$ cat config.mk
export PLATFORM = ihp-sg13g2
export DESIGN_NAME = seg7_scan_driver
export DESIGN_NICKNAME = d
export VERILOG_FILES = /design/src/rtl/seg7_pkg.sv /design/src/rtl/hex_to_seg7.sv /design/src/rtl/seg7_scan_driver.sv
export SDC_FILE = /design/constraint.sdc
export NUM_CORES = 1
export LEC_CHECK = 0
export BUFFER_PORTS_ARGS = -buffer_cell sg13g2_buf_2
export CORE_ASPECT_RATIO = 2
export CORE_MARGIN = 24
export CORE_UTILIZATION = 53
export CTS_CLUSTER_DIAMETER = 200
export CTS_CLUSTER_SIZE = 4
export DETAILED_ROUTE_END_ITERATION = 10
export PLACE_DENSITY = 0.74
export REMOVE_ABC_BUFFERS = 1
export SLEW_MARGIN = 20
export SYNTH_ARGS = -nofsm -noshare
export SYNTH_HDL_FRONTEND = slang
export SYNTH_SLANG_ARGS = --single-unit
$ cat constraint.sdc
create_clock -name clk -period 1.47 [get_ports clk]
set_input_delay 0.147 -clock clk [delete_from_list [all_inputs] [get_ports clk]]
set_output_delay 0.147 -clock clk [all_outputs]
set_load 0.02 [all_outputs]
$ cat src/rtl/seg7_pkg.sv
// Shared constants and types for the multiplexed seven-segment driver.
// Segment patterns are active-low, ordered {g,f,e,d,c,b,a}.
package seg7_pkg;

  typedef logic [1:0] digit_idx_t;

  localparam logic [6:0] SEG_BLANK = 7'b1111111;
  localparam logic [3:0] AN_OFF    = 4'b1111;

  localparam logic [6:0] HEX_SEG_TABLE [16] = '{
    7'b1000000, 7'b1111001, 7'b0100100, 7'b0110000,
    7'b0011001, 7'b0010010, 7'b0000010, 7'b1111000,
    7'b0000000, 7'b0010000, 7'b0001000, 7'b0000011,
    7'b1000110, 7'b0100001, 7'b0000110, 7'b0001110
  };

  // Active-low one-hot anode pattern selecting a single digit.
  function automatic logic [3:0] an_select(input digit_idx_t idx);
    return ~(4'b0001 << idx);
  endfunction

endpackage

$ cat src/rtl/hex_to_seg7.sv
// Combinational nibble to active-low hex segment pattern decoder.
module hex_to_seg7
  import seg7_pkg::*;
(
  input  logic [3:0] nibble,
  output logic [6:0] seg
);

  assign seg = HEX_SEG_TABLE[nibble];

endmodule

$ cat src/rtl/seg7_scan_driver.sv
// Four-digit common-anode scan driver: frame-coherent input snapshot,
// fixed-rate digit rotation, optional anti-ghosting guard per slot.
module seg7_scan_driver
  import seg7_pkg::*;
#(
  parameter int REFRESH_DIV  = 100000,
  parameter int GUARD_CYCLES = 0
) (
  input  logic        clk,
  input  logic        reset,
  input  logic [15:0] value,
  input  logic [3:0]  blank,
  input  logic [3:0]  dp_in,
  output logic [6:0]  seg,
  output logic        dp,
  output logic [3:0]  an
);

  localparam int CNT_W = $clog2(REFRESH_DIV);
  localparam logic [CNT_W-1:0] CNT_ZERO   = {CNT_W{1'b0}};
  localparam logic [CNT_W-1:0] CNT_ONE    = CNT_W'(1);
  localparam logic [CNT_W-1:0] LAST_CNT   = CNT_W'(REFRESH_DIV - 1);
  localparam logic [CNT_W-1:0] GUARD_LOAD = CNT_W'(GUARD_CYCLES);

  logic [CNT_W-1:0] prescaler_r;
  logic [CNT_W-1:0] guard_cnt_r;
  logic             tick_s;
  logic             capture_s;
  digit_idx_t       idx_r;
  digit_idx_t       nxt_idx_s;

  logic [15:0]      snap_value_r;
  logic [3:0]       snap_blank_r;
  logic [3:0]       snap_dp_r;

  logic [15:0]      sel_value_s;
  logic [3:0]       sel_blank_s;
  logic [3:0]       sel_dp_s;
  logic [3:0]       nibble_s;
  logic [6:0]       dec_seg_s;
  logic [6:0]       slot_seg_s;
  logic             slot_dp_s;

  logic [6:0]       seg_r;
  logic             dp_r;
  logic [3:0]       an_r;

  assign tick_s    = (prescaler_r == LAST_CNT);
  assign nxt_idx_s = digit_idx_t'(idx_r + 2'd1);
  assign capture_s = tick_s && (idx_r == 2'd3);

  // Slot prescaler: wraps every REFRESH_DIV cycles.
  always_ff @(posedge clk) begin
    if (reset) begin
      prescaler_r <= CNT_ZERO;
    end else if (tick_s) begin
      prescaler_r <= CNT_ZERO;
    end else begin
      prescaler_r <= prescaler_r + CNT_ONE;
    end
  end

  // Digit index rotation 0,1,2,3,0...
  always_ff @(posedge clk) begin
    if (reset) begin
      idx_r <= 2'd3;
    end else if (tick_s) begin
      idx_r <= nxt_idx_s;
    end else begin
      idx_r <= idx_r;
    end
  end

  // Frame snapshot, taken only on the edge that starts digit 0.
  always_ff @(posedge clk) begin
    if (reset) begin
      snap_value_r <= 16'h0000;
      snap_blank_r <= 4'h0;
      snap_dp_r    <= 4'h0;
    end else if (capture_s) begin
      snap_value_r <= value;
      snap_blank_r <= blank;
      snap_dp_r    <= dp_in;
    end else begin
      snap_value_r <= snap_value_r;
      snap_blank_r <= snap_blank_r;
      snap_dp_r    <= snap_dp_r;
    end
  end

  // Digit 0 must show the value being captured on this very edge, so
  // bypass the snapshot registers while capturing.
  always_comb begin
    sel_value_s = snap_value_r;
    sel_blank_s = snap_blank_r;
    sel_dp_s    = snap_dp_r;
    if (capture_s) begin
      sel_value_s = value;
      sel_blank_s = blank;
      sel_dp_s    = dp_in;
    end else begin
      sel_value_s = snap_value_r;
      sel_blank_s = snap_blank_r;
      sel_dp_s    = snap_dp_r;
    end
  end

  // Nibble select and blank/dp resolution for the upcoming slot.
  always_comb begin
    nibble_s = 4'h0;
    case (nxt_idx_s)
      2'd0:    nibble_s = sel_value_s[3:0];
      2'd1:    nibble_s = sel_value_s[7:4];
      2'd2:    nibble_s = sel_value_s[11:8];
      2'd3:    nibble_s = sel_value_s[15:12];
      default: nibble_s = 4'h0;
    endcase
    if (sel_blank_s[nxt_idx_s]) begin
      slot_seg_s = SEG_BLANK;
    end else begin
      slot_seg_s = dec_seg_s;
    end
    slot_dp_s = ~sel_dp_s[nxt_idx_s];
  end

  hex_to_seg7 u_hex_to_seg7 (
    .nibble (nibble_s),
    .seg    (dec_seg_s)
  );

  // Output registers; anodes stay dark for the guard window of each slot.
  always_ff @(posedge clk) begin
    if (reset) begin
      seg_r       <= SEG_BLANK;
      dp_r        <= 1'b1;
      an_r        <= AN_OFF;
      guard_cnt_r <= CNT_ZERO;
    end else if (tick_s) begin
      seg_r       <= slot_seg_s;
      dp_r        <= slot_dp_s;
      an_r        <= (GUARD_CYCLES == 0) ? an_select(nxt_idx_s) : AN_OFF;
      guard_cnt_r <= GUARD_LOAD;
    end else if (guard_cnt_r != CNT_ZERO) begin
      seg_r       <= seg_r;
      dp_r        <= dp_r;
      an_r        <= (guard_cnt_r == CNT_ONE) ? an_select(idx_r) : an_r;
      guard_cnt_r <= guard_cnt_r - CNT_ONE;
    end else begin
      seg_r       <= seg_r;
      dp_r        <= dp_r;
      an_r        <= an_r;
      guard_cnt_r <= guard_cnt_r;
    end
  end

  assign seg = seg_r;
  assign dp  = dp_r;
  assign an  = an_r;

endmodule

# Word level (Yosys, flattened, before mapping)
# Memories as Yosys holds them, arrays and structs flattened.
# Cells that the tools add are included.
classes:
  add_sub_neg: 3
  n_mul: 0
  div_mod_pow: 0
  magnitude_cmp: 2
  eq_ne: 6
  n_shift: 2
  muxes: 14
  bitwise: 4
  reduce_logical: 7
ops:
  columns: ["cell", "n"]
  rows:
  - ["7-bit two-way mux", 3]
  - ["4-bit two-way mux", 5]
  - ["17-bit by 1-bit adder with 17-bit output, second input constant", 1]
  - ["17-bit by 1-bit == test with 1-bit output, second input constant", 1]
  - ["17-bit == test, second input constant", 1]
  - ["17-bit nonzero test", 1]
  - ["17-bit by 1-bit subtractor with 17-bit output, second input constant", 1]
  - ["16-bit two-way mux", 1]
  - ["4-bit one-hot mux with 4 select lines", 1]
  - ["4-bit NOT", 2]
  - ["1-bit by 2-bit << shifter with 4-bit output, first input constant", 2]
  - ["2-bit == test, second input constant", 3]
  - ["5-bit greater-or-equal comparator, second input constant", 1]
  - ["4-bit NOT with 5-bit output", 1]
  - ["1-bit binary-select mux with 2-bit select", 2]
  - ["2-bit nonzero test", 2]
  - ["2-bit by 3-bit < comparator with 1-bit output, second input constant", 1]
  - ["2-bit by 1-bit adder with 2-bit output, second input constant", 1]
  - ["2-bit by 1-bit == test with 1-bit output, second input constant", 1]
  - ["2-bit logical NOT", 1]
  - ["1-bit two-way mux", 2]
  - ["2-bit AND reduction", 1]
  - ["2-bit OR reduction", 1]
  - ["1-bit logical AND", 1]
  - ["1-bit NOT", 1]
totals:
  register_bits: 72
  latchBits: 0
  mem_bits_rw: 0
  rom_bits: 112
  input_bits: 26
  out_inout_bits: 12
  elab_cells: 48
  mem_count: 1
mem_list:
  columns: ["memory", "words", "word_bits", "rd", "rd_clocked_by_memory_dff", "wr", "line_no", "text"]
  rows:
  - ["(no name shown)", 16, 7, 1, 0, 0, "hex_to_seg7.sv:9", "assign seg = HEX_SEG_TABLE[nibble];"]

# Logic depth before layout (Yosys ltp)
# Gate-level depths: netlist (run 1).
depth:
  word_depth: 9
  depth_mapped: 10
  mapped_depth_nobuf: 7

# By module
# A second synthesis (run 1) with hierarchy kept.
unflattened:
  hier_cells: 400
  area_unflattened_um2: 6716.8
modules_own_cells:
  columns: ["mod", "n_inst", "cells_per_inst", "area_per_inst_um2"]
  rows:
  - ["seg7_scan_driver", 1, 363, 6306.9]
  - ["hex_to_seg7", 1, 37, 409.9]

# Least setup slack after synthesis (run 1)
# No wires, ideal clock.
synth_timing:
  kind: "register to register"
  from: "reg prescaler_r[0]"
  to: "reg seg_r[5], in the netlist seg[5]"
  setup_time_ns: 0.127
  t_arrival_ns: 1.273
  required_time_ns: 1.343
  slack_ns: 0.071
  stages_incl_launch_ff: 11
  path_buffers: 3
  path_cell_list: "dfrbpq_1 > and4_1 > buf_4 > nand4_1 > buf_4 > nor4_2 > or3_2 > buf_8 > and4_1 > nor2_1 > a22oi_1"
synth_via:
  elab_chain_cells: 9
  word_cells_on_any_way: 12
  classes_between: "eq/ne: 1; mux: 8; bitwise: 1; reduce/logical: 1; memory: 1"
synth_rtl:
  columns: ["element", "line_no", "text"]
  rows:
  - ["start: declaration", "seg7_scan_driver.sv:25", "logic [CNT_W-1:0] prescaler_r;"]
  - ["start signal: assignment", "seg7_scan_driver.sv:59", "prescaler_r <= prescaler_r + CNT_ONE;"]
  - ["17-bit == test (*)", "seg7_scan_driver.sv:48", "assign tick_s = (prescaler_r == LAST_CNT);"]
  - ["1-bit logical AND", "seg7_scan_driver.sv:50", "assign capture_s = tick_s && (idx_r == 2'd3);"]
  - ["16-bit two-way mux", "seg7_scan_driver.sv:97", "if (capture_s) begin"]
  - ["4-bit one-hot mux with 4 select lines", "seg7_scan_driver.sv:111", "case (nxt_idx_s)"]
  - ["4-bit NOT with 5-bit output (not written as such)", "hex_to_seg7.sv:9", null]
  - ["memory read 16 x 7 bit", null, null]
  - ["7-bit two-way mux (not written as such) (2 in series)", "hex_to_seg7.sv:9", null]
  - ["7-bit two-way mux", "seg7_scan_driver.sv:118", "if (sel_blank_s[nxt_idx_s]) begin"]
  - ["end signal: assignment", "seg7_scan_driver.sv:139", "seg_r <= slot_seg_s;"]
  - ["end signal: assignment", "seg7_scan_driver.sv:144", "seg_r <= seg_r;"]
  - ["end signal: assignment", "seg7_scan_driver.sv:149", "seg_r <= seg_r;"]
  - ["end: declaration", "seg7_scan_driver.sv:44", "logic [6:0] seg_r;"]
# Every way passes the cells marked *; elsewhere a longest branch is shown, timed or not. The select of a mux whose other input is x is not followed.
# A chain may end at the register's enable or synchronous reset.

# Final worst setup path (run 1)
layout_timing:
  from: "reg prescaler_r[1]"
  to: "reg seg_r[5], in the netlist seg[5]"
# Same word-level chain as after synthesis.

==> results of run 1 <==
[worst max path at each step]
stage                  end  cells after the start
CTS                 seg[5]                      9
detailed placement  seg[3]                      8
global route         an[1]                      8
finish              seg[5]                      9
floorplan           seg[2]                      7
global placement    seg[3]                      8
[stage by stage]
step                      TNS (ps)  total power [mW]  setup WS [ps]
final                            0              5.98           32.0
after global placement       -22.2              3.59          -22.2
after floorplan              -3570              3.34           -255
after CTS                        0              5.94           4.19
after detailed placement      -746              3.62          -88.3
after global routing          -176              6.20          -49.5
[placed cells by master, fill, tap and decap left out, drive strengths merged, types with 9 or more instances in the layout]
cell      n
buf     128
tiehi    70
dfrbpq   70
nand2    66
nor2     41
a21oi    38
inv      22
o21ai    18
nor3     18
xnor2    14
nand4    12
nand3    10
xor2      9
and2      9
[power by group]
part           total (mW)  internal (mW)  switching (mW)
sequential           2.83           2.75          0.0767
combinational       0.850          0.394           0.455
clock                2.30           1.65           0.649
[routing by layer]
metal   global-route usage [%]  up-vias  part of all wire [%]
Metal5                       0        -                     0
Metal4                       0        0                   4.4
Metal3                    8.53       81                    35
Metal2                    19.4     1425                    61
Metal1                       -     1736                     -
[worst reg2reg max path, stage delays in order, from the launching register on]
cell and delay (ps):
dfrbpq_1 180, and4_1 200, nand4_1 150, buf_4 140, nor4_2 130, or3_2 160, buf_8 90, and4_1 150
nor2_1 40, a22oi_1 70
[cell families after synthesis]
| logic type | count (synthesis) | share of synthesized area [%] |
|---|---|---|
| and+or+nand+nor | 200 | 26.8 |
| DFF | 70 | 51.0 |
| AOI/OAI and AO/OA | 65 | 9.12 |
| buffers and inverters | 36 | 5.21 |
| xor gates and xnor gates | 23 | 4.97 |
| muxes | 8 | 2.78 |
| other | 1 | 0.108 |
[flip-flops by register name (all words and copies together), names as in the netlist]
signal	cells
dp	1
an	4
seg	7
guard_cnt_r	17
snap_value_r	16
snap_blank_r	3
idx_r	2
prescaler_r	17
snap_dp_r	3
[area by class of cell]
class	instances	area, µm²	share of cell area (%)
Clock buffer	17	749	8.46
Multi-Input combinational cell	296	3030	34.2
Sequential cell	70	3430	38.8
Timing Repair Buffer	111	1020	11.5
Tie cell	70	508	5.74
Clock inverter	10	54.4	0.615
Inverter	12	65.3	0.738
[timing repair]
item                                    4_1_cts  5_1_grt
pin swaps                                     4       28
endpoints found under the hold margin         0        0
hold buffers                                  0        0
endpoints found under the setup margin       15       44
gates resized for setup                       3       26
setup buffers                                 5       16
==> out/qor.txt, run 1 <==
#FFs+latches synth - 70
Data required, critical path - 1630 ps
Max cap viols - 0
Die area - 0.0265 mm²
Fraction of layout instances using a drive strength above 1 - 18.8%
Worst Tran Pin Value - 261 ps
Highest cell delay on the worst timing path - 200 ps
Clock Tree Buf Depth - 2
Reg2Reg Capture Point - seg[5]
Metal3 WL - 4.28 mm
Worst r2r src - prescaler_r[1]
Cell family with most CP delay - simple AND/OR/NAND/NOR gates
GRT Residual Overflow - 0
Slew HR - 89.6%
Hold EP - snap_value_r[9]
Tap Count - 0
Hpwl dp - 9.34 mm
Arrival time at the worst endpoint - 1600 ps
First-pass GRT wire length - 19.1 mm
Input/output buffers - 37
Drt first pass iters - 4
Diodes inserted - 0
P&R area growth vs syn - 31.7%
Synth Flop Type - dfrbpq_1
Starting Density - 54.8%
Fmax - 0.695 GHz
Placement row count - 41
Fillcell total - 568
Avg Vias per Cell - 5.53
Core area - 0.0123 mm²
Kind of end point of the critical path - register
Total number of vias - 3242
Worst R2R Path Depth - 9
Failing checks - fanout limit
Largest net degree at the start of global routing - 17
Pleak - 270 nW
Clock Skews - 4.91 ps
Final Max Tran Viols - 0
Initial drt markers - 253
Cell taking the most area after synthesis - dfrbpq_1
Avg Inst Size Synth - 16.7 µm²
Pwr per Cell Area - 675 mW/mm²
Synthesized instance count - 403
DRC - 0
Initial antenna violation count - 0
Count of cell types in the netlist - 36
CP Class - register to register
Wl on Metal2 - 7.53 mm
Max-fanout violation count - 1
CP Cell Sequence - and4_1, nand4_1, buf_4, nor4_2, or3_2, buf_8, and4_1, nor2_1, a22oi_1
CP bufs+invs - 2
Total CTS buffers - 17
Fin. Hold Viols - 0
Top Ports - 38
Placed cells - 539
Clk root buf - buf_8
Tot GR Track Use - 6.68%
Die height - 207 µm
Worst-skew pair later-pin latency - 290 ps
Flop-to-flop setup slack - 30 ps
Finished Layout Cells - 586
Nets - 604
CP dominant cell by count - and4_1
Detail Route Antenna Nets - 0
Hold Path Origin - value[9]
RePlAce Congestion - 0.507
Sink Count - 70
CP max stage cell - and4_1
Hold Path Class - input pin to register
Top cell type's share of synthesized area - 51.0%
Minimum clock period - 1440 ps
Ys Warns - 1
Final WL - 12.3 mm
CP Launch Type - register
Hold Path Stages - 3
Top cells by count, synth - dfrbpq_1, nand2_1, a21oi_1, nor2_1, o21ai_1
Vias in the first global route - 3073
DR WL Metal4 - 541 µm
Crit path from - prescaler_r[1]
H-tree depth - 4
Die Span X - 128 µm
Final setup fails - 0
Post-Route Utilization - 72.2%
Non-Filler Cell Area, Final - 0.00886 mm²
DR WL/cell - 21.1 µm
Worst Hold Slack - 29.1 ps
Area after DPL - 0.00775 mm²
CTS tree - done
Maximum VDD drop - 13.0 mV
RSZ-0062 raised after global routing - yes
Crit share post-route - 97.8%
Sequential fraction of the synthesis area - 51.0%
Mapped Area - 0.00672 mm²
Synth area leaders - dfrbpq_1, nand2_1, a21oi_1
CTS clk-pin slew, worst paths - 30 ps
Status - complete, but fails checks
CP Max Fanout - 7
Count leader, synth - dfrbpq_1
Note: power is estimated with default switching activity, not from simulation.
==> run 2, diff against run 1 <==
CORE_MARGIN = 30   (was 24)
SYNTH_HIERARCHICAL = 1   (was default)
clock period = 1.3 ns   (was 1.47 ns; I/O delays follow)
==> out/qor.txt, run 2 <==
Tot GR Track Use - 5.82%
Die height - 219 µm
Core area - 0.0126 mm²
#FFs+latches synth - 70
Maximum VDD drop - 8.62 mV
Max cap viols - 0
Flop-to-flop setup slack - -520 ps
Power Internal - 4.80 mW
Final Max Tran Viols - 0
Hpwl dp - 8.90 mm
Input/output buffers - 37
Non-Filler Cell Area, Final - 0.00990 mm²
Mapped Area - 0.00672 mm²
Top cell type's share of synthesized area - 51.1%
Die area - 0.0306 mm²
Clock Tree Buf Depth - 2
Fraction of layout instances using a drive strength above 1 - 27.7%
CP Max Fanout - 4
P&R area growth vs syn - 47.4%
Final setup fails - 57
CTS tree - done
Cell taking the most area after synthesis - dfrbpq_1
Placement row count - 42
Initial antenna violation count - 0
Sequential fraction of the synthesis area - 51.1%
H-tree depth - 4
Crit share post-route - 140%
Initial drt markers - 191
Diodes inserted - 0
CP bufs+invs - 3
Tap Count - 0
Drt first pass iters - 5
Clock share of power - 46.3%
Vias in the first global route - 3273
Top cells by count, synth - dfrbpq_1, nor2_1, a21oi_1
Worst Hold Slack - 11.4 ps
DR WL/cell - 22.3 µm
Combinational Power Share - 2.9%
Synthesized instance count - 400
Setup_tns - -6860 ps
Pleak - 263 nW
Max-fanout violation count - 1
Biggest regs - guard_cnt_r: 17 flops, prescaler_r: 17 flops, snap_value_r: 16 flops
Area after DPL - 0.00802 mm²
Largest net degree at the start of global routing - 17
Nets - 640
Final WL - 13.8 mm
Synth area leaders - dfrbpq_1, a21oi_1, nor2_1
CP Cell Sequence - and4_1, nand4_1, nor2_2, buf_2, mux2_1, mux4_1, buf_2, nor3_2, a21oi_1, o21ai_1, inv_1, a21oi_1
CTS clk-pin slew, worst paths - 30 ps
Count leader, synth - dfrbpq_1
Finished Layout Cells - 622
Cell family with most CP delay - simple AND/OR/NAND/NOR gates
Seq pwr share - 50.8%
First-pass GRT wire length - 19.9 mm
Synth Flop Type - dfrbpq_1
Top Ports - 38
Fin. Hold Viols - 0
RSZ-0062 raised after global routing - yes
Hold Path Class - input pin to register
GRT Residual Overflow - 0
CP Class - register to register
DRC - 0
Avg Vias per Cell - 5.44
Detail Route Antenna Nets - 0
Status - complete, but fails checks
Failing checks - fanout limit, setup timing
Sink Count - 70
Clock Skews - 8.44 ps
CP max stage cell - mux4_1
Clk root buf - buf_8
Avg Inst Size Synth - 16.8 µm²
Placed cells - 557
Final WS setup - -521 ps
Kind of end point of the critical path - register
Ys Warns - 4
Total number of vias - 3383
Pwr per Cell Area - 570 mW/mm²
Minimum clock period - 1820 ps
Most frequent cells in the layout - dfrbpq_1, tiehi, buf_1
Worst Tran Pin Value - 252 ps
Data required, critical path - 1460 ps
Fmax - 0.549 GHz
Count of cell types in the netlist - 32
Highest cell delay on the worst timing path - 250 ps
RePlAce Congestion - 0.509
Worst-skew pair later-pin latency - 300 ps
CP Launch Type - register
Slew HR - 90.0%
NetSw - 839 µW
Arrival time at the worst endpoint - 1980 ps
Die Span X - 140 µm
Switching share of total power - 14.9%
Starting Density - 53.4%
Total CTS buffers - 17
## run 2: cell count changes in the layout (fill, tap and decap cells not counted), sizes merged, moves of 7 or more
cell         delta
nand2          -28
buf            +27
nand2b         +21
dlygate4sd3    +10
or2             -7
## run 2: cell type report
class / count / area (µm²)
Clock inverter: 10 / 54.4
Fill cell: 447 / 2680
Clock buffer: 17 / 749
Multi-Input combinational cell: 289 / 3280
Tie cell: 70 / 508
Inverter: 18 / 98.0
Timing Repair Buffer: 148 / 1780
Sequential cell: 70 / 3430
## run 2: worst paths after layout
path / startpoint / to / cells past startpoint
max: prescaler_r[3] / seg[2] / 12
min: value[9] / snap_value_r[9] / 3
max reg2reg: prescaler_r[3] / seg[2] / 12
min reg2reg: snap_value_r[5] / snap_value_r[5] / 2
## run 2: metrics by stage
step	util, %	power, mW	setup WS [ps]
final	78.7	5.64	-521
after global routing	78.7	5.80	-629
after CTS	73.1	5.63	-374
after detailed placement	63.8	2.99	-404
after global placement	63.8	2.98	-314
after floorplan	-	2.93	-640
## run 2: logic make-up (layout without fill, tap and decap cells)
group                     Yosys count  after routing  share of synthesized area (%)
and+or+nand+nor                   184            184                           24.5
AOI/OAI and AO/OA                  71             71                           9.75
DFF                                70             70                           51.1
buffers and inverters              40            193                           4.89
xor gates and xnor gates           23             23                           4.97
muxes                              11             11                           4.75
other                               1             70                          0.108
## run 2: metal layers
layer	track usage, %	wire, µm	part of all wire, %	vias up
Metal1	-	-	-	1787
Metal2	14.8	7740	56	1495
Metal3	8.92	5620	41	99
Metal4	0.209	473	3.4	2
Metal5	0	7	0.051	-
## run 2: timing repair
item / 4_1_cts / 5_1_grt
setup endpoints to repair: 45 / 65
setup buffers: 14 / 29
endpoints found under the hold margin: 7 / 3
pin swaps: 13 / 48
gates resized for setup: 23 / 90
hold buffers: 7 / 3
cloned: 0 / 0
## run 2: power by group through the flow
stage	Clock, mW	Sequential [mW]	Combinational, mW
3_3_place_gp	0	2.89	0.0968
3_5_place_dp	0	2.89	0.0973
6_report	2.61	2.86	0.165
5_1_grt	2.76	2.86	0.178
4_1_cts	2.64	2.86	0.133
2_1_floorplan	0	2.89	0.0362
## run 2: worst min-delay path, delay by kind of cell
kind | cells | cell delay [ps]
buffers and inverters | 1 | 60
AO/OA/AOI/OAI | 1 | 50
AND/OR/NAND/NOR | 1 | 30
==> run 3, diff against run 2 <==
CORE_MARGIN = 22   (was 30)
==> out/qor.txt, run 3 (synthesis gave the netlist of run 2 again) <==
Status - complete, but fails checks
Failing checks - fanout limit, setup timing
CP Max Fanout - 5
RSZ-0062 raised after global routing - yes
Fmax - 0.543 GHz
Setup_tns - -12350 ps
Total number of vias - 3423
RePlAce Congestion - 0.516
CP Class - register to register
Max-fanout violation count - 1
Die area - 0.0251 mm²
Starting Density - 54.7%
Largest net degree at the start of global routing - 17
Clock share of power - 46.3%
CTS tree - done
P&R area growth vs syn - 41.9%
Pleak - 253 nW
DRC - 0
Tap Count - 0
Place WS - -463 ps
Final Max Tran Viols - 0
NetSw - 816 µW
Max cap viols - 0
Nets - 640
Hpwl dp - 10.1 mm
Worst-skew pair later-pin latency - 290 ps
Finished Layout Cells - 622
Slew HR - 89.3%
Top Ports - 38
Flop-to-flop setup slack - -540 ps
Pwr per Cell Area - 589 mW/mm²
Clock Tree Buf Depth - 2
Arrival time at the worst endpoint - 2010 ps
Initial drt markers - 229
Crit share post-route - 142%
Maximum VDD drop - 7.17 mV
Die Span X - 124 µm
Die height - 203 µm
Final setup fails - 62
Vias in the first global route - 3168
CP max stage cell - mux4_1
Avg Vias per Cell - 5.50
DR WL/cell - 22.5 µm
Fin. Hold Viols - 0
CTS clk-pin slew, worst paths - 30 ps
Clock Skews - 5.22 ps
CP Launch Type - register
Kind of end point of the critical path - register
H-tree depth - 4
Tot GR Track Use - 7.58%
First-pass GRT wire length - 20.7 mm
Data required, critical path - 1470 ps
Total CTS buffers - 17
Area after DPL - 0.00792 mm²
Combinational Power Share - 2.6%
Placement row count - 41
Worst Tran Pin Value - 268 ps
Input/output buffers - 37
Seq pwr share - 51.1%
Placed cells - 556
Clk root buf - buf_8
Minimum clock period - 1840 ps
Sink Count - 70
Core area - 0.0123 mm²
Most frequent cells in the layout - tiehi, dfrbpq_1, buf_1
CP bufs+invs - 3
Final WL - 14.0 mm
Initial antenna violation count - 0
Diodes inserted - 0
Drt first pass iters - 4
Highest cell delay on the worst timing path - 250 ps
CP Cell Sequence - and4_1, nand4_1, nor2_2, buf_8, mux2_1, mux4_1, buf_2, nor2b_2, a22oi_1, o21ai_1, inv_1, a21oi_2
Biggest regs - guard_cnt_r: 17 flops, prescaler_r: 17 flops, snap_value_r: 16 flops
Detail Route Antenna Nets - 0
Fillcell total - 468
Switching share of total power - 14.5%
Hold Path Class - input pin to register
Power Internal - 4.80 mW
Worst Hold Slack - 22.7 ps
Cell family with most CP delay - simple AND/OR/NAND/NOR gates
Commonest non-fill, non-tap cell in the layout - tiehi
GRT Residual Overflow - 0
Fraction of layout instances using a drive strength above 1 - 20.3%
Final WS setup - -542 ps
Non-Filler Cell Area, Final - 0.00953 mm²
## run 3: cell types whose count changed in the layout (fill, tap and decap cells not counted), moves of 3 or more
| cell | delta |
|---|---|
| nor3_1 | +9 |
| dfrbpq_1 | -3 |
| buf_16 | -6 |
| nor2_2 | -9 |
| a21oi_2 | -14 |
| dlygate4sd3_1 | +7 |
| nor3_2 | -9 |
| dfrbpq_2 | +3 |
| a21oi_1 | +14 |
| nand2_1 | +15 |
| nand2_2 | -15 |
| nor2_1 | +9 |
## run 3: stage by stage
step	power (mW)	utilization [%]
CTS	5.63	74.1
finish	5.61	77.7
floorplan	2.93	-
detailed placement	2.98	64.5
global route	5.76	77.7
global placement	2.98	64.4
## run 3: repair_timing
item                       4_1_cts  5_1_grt
setup endpoints to repair       42       60
gates resized for setup         28       40
hold endpoints to repair        12        4
hold buffers                    12        5
pin swaps                       10       18
cloned                           0        0
setup buffers                    9       28
## run 3: path summary, 6_finish.rpt
path,cells after the start,endpoint,startpoint
hold reg to reg,2,snap_value_r[12],snap_value_r[12]
hold / removal,3,snap_value_r[7],value[7]
setup / recovery,12,seg[0],prescaler_r[3]
setup reg to reg,12,seg[0],prescaler_r[3]
## run 3: routing by layer
metal,global-route usage (%),wire (µm),part of all wire [%],up-vias
Metal1,-,-,-,1783
Metal2,23.1,8590,61,1501
Metal3,8.66,4460,32,139
Metal4,0.540,968,6.9,0
Metal5,0,0,0,-
## run 3: worst min-delay path, stage by stage
cell	delay, ps
buf_2	60
nand2_1	30
a21oi_1	50
## run 3: final cells by class
type	instances	area (µm²)	share of cell area, %
Sequential cell	70	3430	36.0
Multi-Input combinational cell	289	3060	32.1
Timing Repair Buffer	148	1630	17.1
Clock buffer	17	749	7.86
Tie cell	70	508	5.33
Inverter	18	99.8	1.05
Clock inverter	10	54.4	0.571
## run 3: power groups by stage
stage	clock network, mW	registers (mW)	logic (mW)
2_1_floorplan	0	2.89	0.0362
3_3_place_gp	0	2.89	0.0945
3_5_place_dp	0	2.89	0.0950
4_1_cts	2.65	2.86	0.118
5_1_grt	2.74	2.86	0.160
6_report	2.60	2.87	0.147
